--- src/rtl/clk_rate_sequencer.sv ---
// Bit/frame clock generator for the converter serial ports. A new divide ratio is handed over
// only at a frame boundary, after a silent gap, so bck/lrck never show a runt or glitch.
module clk_rate_sequencer #(
  parameter int B             = 16,
  parameter int DEFAULT_RATIO = 4,
  parameter int LR_DIV        = 64,
  parameter int GAP           = 8
) (
  input  logic         clkin,
  input  logic         reset,
  input  logic [B-1:0] cfg_ratio,
  input  logic         cfg_valid,
  output logic         cfg_ready,
  output logic         cfg_err,
  output logic         bck,
  output logic         lrck,
  output logic         frame_start,
  output logic         running
);

  localparam int BW = $clog2(LR_DIV);
  localparam int GW = (GAP > 1) ? $clog2(GAP) : 1;

  localparam logic [1:0] S_RUN   = 2'd0;
  localparam logic [1:0] S_DRAIN = 2'd1;
  localparam logic [1:0] S_GAP   = 2'd2;
  localparam logic [1:0] S_LOAD  = 2'd3;

  localparam logic [B-1:0]  ONE      = B'(1);
  localparam logic [B-1:0]  TWO      = B'(2);
  localparam logic [B-1:0]  RST_RAT  = B'(DEFAULT_RATIO);
  localparam logic [BW-1:0] BIT_LAST = BW'(LR_DIV - 1);
  localparam logic [BW-1:0] BIT_HALF = BW'(LR_DIV / 2);
  localparam logic [BW-1:0] BIT_ONE  = BW'(1);
  localparam logic [GW-1:0] GAP_LAST = GW'(GAP - 1);
  localparam logic [GW-1:0] GAP_ONE  = GW'(1);

  logic [1:0]    state;
  logic [B-1:0]  ratio;
  logic [B-1:0]  pend;
  logic [B-1:0]  cnt;
  logic [BW-1:0] bitcnt;
  logic [GW-1:0] gapcnt;
  logic          accept;
  logic          cnt_wrap;
  logic          frame_end;

  assign cfg_ready = (state == S_RUN) && !reset;
  assign accept    = cfg_valid && cfg_ready;
  assign cnt_wrap  = (cnt == ratio - ONE);
  assign frame_end = cnt_wrap && (bitcnt == BIT_LAST);

  // Outputs are registered from the counter values seen before this edge's update.
  always_ff @(posedge clkin) begin
    if (reset) begin
      state       <= S_RUN;
      ratio       <= RST_RAT;
      pend        <= '0;
      cnt         <= '0;
      bitcnt      <= '0;
      gapcnt      <= '0;
      bck         <= 1'b0;
      lrck        <= 1'b0;
      frame_start <= 1'b0;
      running     <= 1'b0;
      cfg_err     <= 1'b0;
    end else begin
      cfg_err <= accept && (cfg_ratio < TWO);
      case (state)
        S_RUN, S_DRAIN: begin
          bck         <= (cnt < (ratio >> 1));
          lrck        <= (bitcnt >= BIT_HALF);
          frame_start <= (cnt == '0) && (bitcnt == '0);
          running     <= 1'b1;
          cnt         <= cnt_wrap ? '0 : cnt + ONE;
          if (cnt_wrap)
            bitcnt <= (bitcnt == BIT_LAST) ? '0 : bitcnt + BIT_ONE;
          // A request landing on the last frame cycle still drains one whole frame.
          if (state == S_RUN && accept && cfg_ratio >= TWO) begin
            pend  <= cfg_ratio;
            state <= S_DRAIN;
          end
          if (state == S_DRAIN && frame_end) begin
            state  <= S_GAP;
            gapcnt <= '0;
          end
        end
        S_GAP: begin
          bck         <= 1'b0;
          lrck        <= 1'b0;
          frame_start <= 1'b0;
          running     <= 1'b0;
          if (gapcnt == GAP_LAST)
            state <= S_LOAD;
          else
            gapcnt <= gapcnt + GAP_ONE;
        end
        default: begin
          bck         <= 1'b0;
          lrck        <= 1'b0;
          frame_start <= 1'b0;
          running     <= 1'b0;
          ratio       <= pend;
          cnt         <= '0;
          bitcnt      <= '0;
          state       <= S_RUN;
        end
      endcase
    end
  end

endmodule
--- config.mk ---
export PLATFORM = ihp-sg13g2
export DESIGN_NAME = clk_rate_sequencer
export DESIGN_NICKNAME = d
export VERILOG_FILES = /design/src/rtl/clk_rate_sequencer.sv
export SDC_FILE = /design/constraint.sdc
export NUM_CORES = 1
export LEC_CHECK = 0
export ABC_AREA = 1
export BUFFER_PORTS_ARGS = -buffer_cell sg13g2_buf_2
export CAP_MARGIN = 0
export CORE_MARGIN = 24
export CORE_UTILIZATION = 61
export CTS_BUF_LIST = sg13g2_buf_8
export DETAILED_ROUTE_END_ITERATION = 8
export PLACE_DENSITY = 0.83
export RECOVER_POWER = 100
export SLEW_MARGIN = 0
export SYNTH_ARGS = -nofsm -noshare
export SYNTH_HDL_FRONTEND = slang
export SYNTH_SLANG_ARGS = --single-unit
--- constraint.sdc ---
create_clock -name clkin -period 2.1 [get_ports clkin]
set_input_delay 0.21 -clock clkin [delete_from_list [all_inputs] [get_ports clkin]]
set_output_delay 0.21 -clock clkin [all_outputs]
set_load 0.005 [all_outputs]
### After elaboration in Yosys (flattened, before gate mapping)

Cells that the tools add are included.

| storage, ports and cells | value |
|---|---|
| input port bits | 19 |
| register bits after elaboration | 64 |
| logic and storage cells | 64 |
| output and inout bits | 6 |

| cells by class | value |
|---|---|
| mux-type cells | 13 |
| reductions and logical operators | 20 |
| bitwise gates (word level) | 2 |
| eq/ne operators | 10 |
| add/subtract/negate cells | 4 |
| magnitude comparators | 4 |

Operators by type and width:

| operator | number |
|---|---|
| $pmux W16 S2 | 1 |
| $add A16 B1 Y16 const B | 1 |
| $eq A16 B16 Y1 | 1 |
| $ge A16 B2 Y1 const B | 1 |
| $logic_not A16 Y1 | 1 |
| $lt A16 B15 Y1 | 1 |
| $lt A16 B2 Y1 const B | 1 |
| $mux W16 | 1 |
| $sub A16 B1 Y16 const B | 1 |
| $mux W6 | 2 |
| $pmux W6 S2 | 1 |
| $logic_and A1 B1 Y1 | 8 |
| $ne A2 B2 Y1 const B | 4 |
| $add A6 B1 Y6 const B | 1 |
| $eq A6 B6 Y1 const B | 1 |
| $ge A6 B6 Y1 const B | 1 |
| $logic_not A6 Y1 | 1 |
| $mux W2 | 3 |
| $mux W3 | 2 |
| $pmux W3 S2 | 1 |
| $reduce_and A2 Y1 | 3 |
| $pmux W2 S2 | 1 |
| $reduce_or A2 Y1 | 2 |
| $add A3 B1 Y3 const B | 1 |
| other kinds (11) | 12 |

### Depth between registers and ports, before layout

Gate-level depths: netlist of the first run.

| depth | value |
|---|---|
| depth after elaboration | 8 |
| gate-level depth with buffers | 21 |
| gate-level depth less buffers | 20 |

### Worst setup path after synthesis of the first run

OpenSTA, ideal clock, no wires.

| timing | value |
|---|---|
| path kind | register to register |
| start point | register ratio[0] |
| end point | register cnt[13] |
| buffers on the path | 2 |
| cell stages (with the launch flop) | 17 |
| data required time | 1.974 ns |
| slack | 0.217 ns |
| setup time | 0.126 ns |
| arrival time | 1.757 ns |
| clock period less this slack | 1.883 ns |
| cells stage by stage | dfrbpq_1 nor2_2 nand4_1 nor3_2 nand4_1 nor3_2 nand4_1 nand2_1 nand2_1 nand2_1 nor2b_2 and2_1 buf_4 nand2_2 nand3_1 buf_8 nor3_2 |

| on the way | value |
|---|---|
| word-level cells in the longest chain between the ends | 4 |

Ends and longest elaborated chain:

| item | RTL line | source |
|---|---|---|
| start, declared | 39 | `logic [B-1:0] ratio;` |
| start signal, assigned | 103 | `ratio <= pend;` |
| $sub A16 B1 Y16 | 50 | `assign cnt_wrap = (cnt == ratio - ONE);` |
| $eq A16 B16 Y1 | 50 |  |
| $mux W16 | 75 | `cnt <= cnt_wrap ? '0 : cnt + ONE;` |
| $pmux W16 S2 | 69 | `case (state)` |
| end signal, assigned | 75 |  |
| end, declared | 41 | `logic [B-1:0] cnt;` |

Every way passes these cells.
A chain may end at the register's enable or synchronous reset.

### Worst setup path after layout of the first run

| timing | value |
|---|---|
| start point | register ratio[1] |
| end point | register cnt[8] |

Same word-level chain as after synthesis.

==> metrics, run 1 <==
failing checks=fanout limit, setup timing; prevailing post-synth register cell=dfrbpq_1; CP endpoint=cnt[8]; htree depth=4; # IOs=25; Via Count=3392; RR Startpoint=ratio[1]; # setup viols final=8; slew at the pin closest to its max-slew limit=315 ps; global-route wire length before repair=roughly 20000 µm; Worst Setup SP=ratio[1]; Clock Path Buffers=2; Cell Area, Placed=slightly above 7000 µm²; Logic pwr share=under 10%; post-synthesis mux area share=0%; min cycle time layout=2120 ps; worst-path maximum fanout=8; number of global-route vias before repair=around 3300; RR Endpoint=cnt[8]; Total Routing Usage GR=between 7 and 8%; Routed WL=between 10000 and 15000 µm; Pwr Total=between 0.002 and 0.003 W; width of the die=approximately 150 µm; Clock Latency Late Sink=about 220 ps; post-synth top area cell=dfrbpq_1; Tcrit/Tclk final=101%; Switching Power=roughly 0.00042 W; grt ovf=0; Simple-Gate Fraction of Synth Area=25.2%; die area=between 20000 and 25000 µm²; slowest CP cell=dfrbpq_2; Initial Utilization=between 60% and 70%; Max Slew Vio Count=0; unrepaired setup endpoints after global routing=true; Post-Synthesis Cells=447; Final TNS setup=-120 ps; design area=between 7000 and 8000 µm²; CTS Root Buffer Type=buf_8; DRC viols=0; Cell Int Power=0.00233 W; DIE HEIGHT=roughly 150 µm; drt first pass iters=5; headroom to the max-slew limit=around 87%; initial antenna violation count=0; ANT cells=0; Crit path arrival time=between 2000 and 2500 ps; Syn. warnings=1; family with the most delay on the worst path=simple AND/OR/NAND/NOR gates; average wire per standard cell=roughly 21 µm; final core occ=77.8%; total clock sinks=between 60 and 70; Final Hold Viols=0; FILL cells=approximately 420; Vias per Instance=5.88; max-fanout violation count=1; CP Class=reg2reg; Worst-path clk slew=roughly 30 ps; # port buffers=24; critical path depth=18; Inserted Clock Buffers=17; Starting DRT DRC Count=just under 300; sequential-to-total area share from yosys stat=48.9%; status=finished with violations; switching fraction of total power=between 10% and 20%; TritonCTS clock tree=done; Netlist cell types=28; Inst Count DP=542; Max Cap Violations=0; core footprint=~10000 µm²; layout cell share with drive strength beyond 1=between 10 and 15%; synthesized flop and latch total=64; max frequency=~0.47 GHz; xor/xnor cell area share of the yosys netlist=between 4 and 5%; mean area per synthesized cell=~14 µm²; Core Rows=26; main combinational cell family by area after synthesis=simple AND/OR/NAND/NOR gates; R2R setup slack=-20 ps; complex-gate fraction of the synthesized area=between 10 and 15%; Buf/Inv on CP=4; NumNets Final=about 600; clock power share=approximately a third; ANT nets after route=0; Setup Skew=around 3.3 ps; Final HPWL DP=~9100 µm; Area contributors post-synth=dfrbpq_1 49%, nand2_1 8.6%, a21oi_1 6.5%; Final Non-Filler Cells=a little under 600; largest net degree at the start of global routing=17; Max IR drop VDD=~3.8 mV; leakage=between 150 and 200 nW; most frequent cells in the layout=66 x nand2_1, 64 x tiehi, 60 x dfrbpq_1; worst path cell trace=nor2_2, nand4_1, nor3_2, nand4_1, buf_2, nor3_2, nand3_1, buf_1, nand2_2, nand2_2, nor2_2, nor2_2, and2_2, nand2_2, nand3_1, buf_2, buf_8, nor3_2; max incr delay on CP=approximately 180 ps; mapped cell area=around 6400 µm²; Worst Reg-to-Reg Cells=18; Min-Delay Path Class=in2reg; pwr/cell area=approximately 350 nW/µm²; Worst EP required=~2200 ps; GP Congestion=0.549; synthesis-to-layout area growth=21.9%; share of the synthesized area in the top cell type=48.9%; CP endpoint kind=flop; Sequential Power Share=~62%; CP Launch Type=flop; PnR worst setup slack=-23.8 ps; most common cell after layout, fill and taps aside=nand2_1; Tapcells=0
==> how the worst min path moves through the flow <==
| stage | cells past startpoint | to | slack (ps) | start |
|---|---|---|---|---|
| final | 2 | bitcnt[1] | 180 | reset |
| after CTS | 2 | bitcnt[1] | 170 | reset |
| after global placement | 2 | pend[8] | 280 | pend[8] |
| after floorplan | 2 | pend[7] | 270 | pend[7] |
| after global routing | 2 | bitcnt[1] | 190 | reset |
| after detailed placement | 2 | pend[13] | 280 | pend[13] |
==> sequential cells by signal, summed over array words and instances, names as in the netlist <==
name,count
bck,1
bitcnt,6
cfg_err,1
cnt,16
frame_start,1
gapcnt,3
lrck,1
pend,16
ratio,16
running,1
state,2
==> logic make-up after synthesis <==
kind of cell	count (synthesis)
compound gates	98
other cells	1
xor+xnor	20
simple gates	193
flops	64
buf+inv	71
==> power groups by stage <==
stage               Combinational [W]  Clock [W]  Sequential (W)
global route                 0.000158   0.000976         0.00171
finish                       0.000141   0.000906         0.00171
detailed placement           0.000125          0         0.00172
floorplan                   0.0000831          0         0.00172
global placement             0.000122          0         0.00172
CTS                          0.000127   0.000920         0.00171
==> what timing repair did <==
item | in CTS | in global routing
hold endpoints to repair | 0 | 0
endpoints found under the setup margin | 17 | 27
pin swaps | 1 | 20
hold buffers | 0 | 0
setup buffers | 2 | 16
resized for setup | 3 | 38
==> metal layers <==
| layer | global-route usage (%) | wire (µm) |
|---|---|---|
| Metal4 | 0.0618 | 732 |
| Metal5 | 0 | 10 |
| Metal2 | 19.4 | 6460 |
| Metal3 | 11.9 | 5190 |
==> layout make-up <==
| type | instances | area, µm² | area share [%] |
|---|---|---|---|
| flip-flops and latches | 64 | 3140 | 40.2 |
| tie cells | 64 | 464 | 5.94 |
| inverters | 56 | 316 | 4.04 |
| multi-input cells | 311 | 2930 | 37.5 |
| clock buffers | 17 | 401 | 5.13 |
| repair buffers | 65 | 557 | 7.13 |
==> metrics by stage <==
step                hold slack, ps  setup WS (ps)
global route                   187           -188
CTS                            171           21.5
finish                         181          -23.8
detailed placement             283          -58.6
floorplan                      267            217
global placement               280           59.8
==> worst reg2reg max path: stages, from the launching register on <==
cell and delay (ps):
dfrbpq_2 180, nor2_2 80, nand4_1 180, nor3_2 160, nand4_1 110, buf_2 110
nor3_2 130, nand3_1 170, buf_1 110, nand2_2 40, nand2_2 70, nor2_2 70
nor2_2 50, and2_2 90, nand2_2 40, nand3_1 100, buf_2 130, buf_8 90
nor3_2 70
==> synth_stat cells, types with 2 or more instances <==
| cell | instances |
|---|---|
| nor4_1 | 9 |
| nand4_1 | 10 |
| a21o_1 | 2 |
| nor3_1 | 14 |
| buf_1 | 13 |
| inv_2 | 2 |
| and2_1 | 2 |
| nor2_2 | 4 |
| inv_1 | 54 |
| a22oi_1 | 11 |
| nand3_1 | 25 |
| xnor2_1 | 19 |
| nor3_2 | 3 |
| a21oi_1 | 46 |
| nor2b_1 | 5 |
| dfrbpq_1 | 64 |
| nor2_1 | 38 |
| nand2_1 | 76 |
| o21ai_1 | 38 |
| nand2b_1 | 4 |
No activity file was read; power rests on OpenSTA's default activity.
==> run 2, diff against run 1 <==
Settings changed: CORE_UTILIZATION 61 to 66, PLACE_DENSITY 0.83 to 0.89, SETUP_SLACK_MARGIN set to 0.2.
Clock period 2.1 ns to 2.7 ns, I/O delays scaled along.
==> run 2 against run 1 <==
  * The flow finishes with violations (fanout limit)
  * Via count shrank 3.9%
  * Routed wire length is 4.8% lower
  * Cell area is 3.8% lower
  * Combinational power down 28%
  * Global-route usage increased by 0.43 points
  * Power decreased by 23%
  * First-iteration DRC count up 8.7%
  * Non-clock buffer count is 17 lower
  * Critical path type unchanged
  * Setup slack better by 410 ps
  * Critical endpoint unchanged
  * Flip-flop and latch count is the same
  * Clock skew barely moved
  * Clock power shrank 23%
  * Largest power group unchanged
==> metrics, run 2 (synthesized netlist as in run 1, its figures left out) <==
status=finished with violations; failing checks=fanout limit; Via Count=about 3300; DR WL Metal3=4760 µm; max-fanout violation count=1; Tapcells=0; family with the most delay on the worst path=simple AND/OR/NAND/NOR gates; drt first pass iters=4; number of global-route vias before repair=about 3100; Worst Reg-to-Reg Cells=18; worst-path maximum fanout=8; Max Slew Vio Count=0; largest net degree at the start of global routing=17; core footprint=just over 9000 µm²; width of the die=between 100 and 150 µm; Initial Utilization=69.0%; CP Launch Type=flop; WL Metal2=between 6000 and 7000 µm; global-route wire length before repair=approximately 20000 µm; Final HPWL DP=9110 µm; Clock Latency Late Sink=220 ps; Buf/Inv on CP=3; pwr/cell area=approximately 280 nW/µm²; Pwr Total=about 0.0021 W; NumNets Final=581; layout cell share with drive strength beyond 1=approximately 8.4%; leakage=~150 nW; Clock Path Buffers=2; most common cell after layout, fill and taps aside=nand2_1; Worst-path clk slew=around 30 ps; GP Congestion=0.556; Crit path arrival time=2410 ps; TritonCTS clock tree=done; synthesis-to-layout area growth=17.2%; most used cell, CP=nand2_1; CP Class=reg2reg; total clock sinks=between 60 and 70; Starting DRT DRC Count=about 310; Worst EP required=around 2800 ps; Min-Delay Path Class=in2reg; max frequency=between 0.4 and 0.5 GHz; die area=roughly 21000 µm²; headroom to the max-slew limit=85.5%; Max IR drop VDD=about 4.7 mV; FILL cells=382; CTS Root Buffer Type=buf_8; # setup viols final=0; Inserted Clock Buffers=17; largest registers=cnt (16), pend (16), ratio (16); initial antenna violation count=0; CP endpoint kind=flop; min cycle time layout=2310 ps; most frequent cells in the layout=76 x nand2_1, 64 x dfrbpq_1, 64 x tiehi; Vias per Instance=about 5.8; worst path cell trace=nor2_2, nand4_1, buf_2, nor3_2, nand4_1, nor3_2, nand2_1, nand2_1, nand2_1, nand2_1, nand3_1, nor2_1, and2_1, nand2_2, nand3_1, buf_4, buf_2, nor3_1; DIE HEIGHT=about 150 µm; max incr delay on CP=around 220 ps; ANT nets after route=0; unrepaired setup endpoints after global routing=false; # IOs=25; Routed WL=about 12000 µm; WL Metal4=between 600 and 700 µm; DRC viols=0; critical path depth=18; Final Hold Viols=0; # port buffers=24; Max Cap Violations=0; Setup Skew=between 3 and 4 ps; htree depth=4; grt ovf=0; Tcrit/Tclk final=between 80% and 90%; slowest CP cell=and2_1; Total Routing Usage GR=roughly 8%; Final TNS setup=0 ps; worst hold stages=2; Hold Buf Count CTS=0; ANT cells=0; Core Rows=25; slew at the pin closest to its max-slew limit=365 ps; average wire per standard cell=between 20 and 25 µm
## run 2: cell types whose count changed in the layout (fill, tap and decap cells not counted), sizes merged
cell,previous run,this run
buf,82,65
## run 2: area by class of cell
cell class | instances | area (µm²) | share of cell area [%]
timing repair buffer | 48 | 394 | 5.24
tie | 64 | 464 | 6.18
multi-input combinational | 311 | 2810 | 37.4
sequential | 64 | 3140 | 41.7
clock buffer | 17 | 401 | 5.33
inverter | 56 | 308 | 4.10
## run 2: through the flow
step | setup slack (ps) | util [%] | cell area (µm²) | hold slack, ps | std cells
after CTS | 338 | 80.9 | 7520 | 210 | 558
after floorplan | 817 | - | 6870 | 267 | 510
after detailed placement | 183 | 76.4 | 7100 | 281 | 539
after global placement | 391 | 76.4 | 7100 | 279 | 539
final | 385 | 80.8 | 7520 | 223 | 560
after global routing | 129 | 80.8 | 7520 | 211 | 560
## run 2: report_power, final
group / internal (W) / switching (W)
clock network: 0.000456 / 0.000245
logic: 0.0000342 / 0.0000673
registers: 0.00132 / 0.0000104
## run 2: layer usage
layer / vias to the layer above / share of wire, % / GRT usage [%]
Metal5: - / 0.31 / 0
Metal4: 4 / 5.4 / 0.106
Metal3: 119 / 40 / 11.8
Metal2: 1433 / 54 / 21.5
Metal1: 1705 / - / -
## run 2: what timing repair did
action                                 CTS  global route
endpoints found under the hold margin    0             0
resized for setup                        0             2
setup endpoints to repair                1            14
setup buffers                            2             2
## run 2: path summary, 6_finish.rpt
path	slack (ps)	startpoint	endpoint
max reg2reg	390	ratio[0]	cnt[8]
min reg2reg	290	pend[8]	pend[8]
min	220	reset	gapcnt[1]
max	390	ratio[0]	cnt[8]
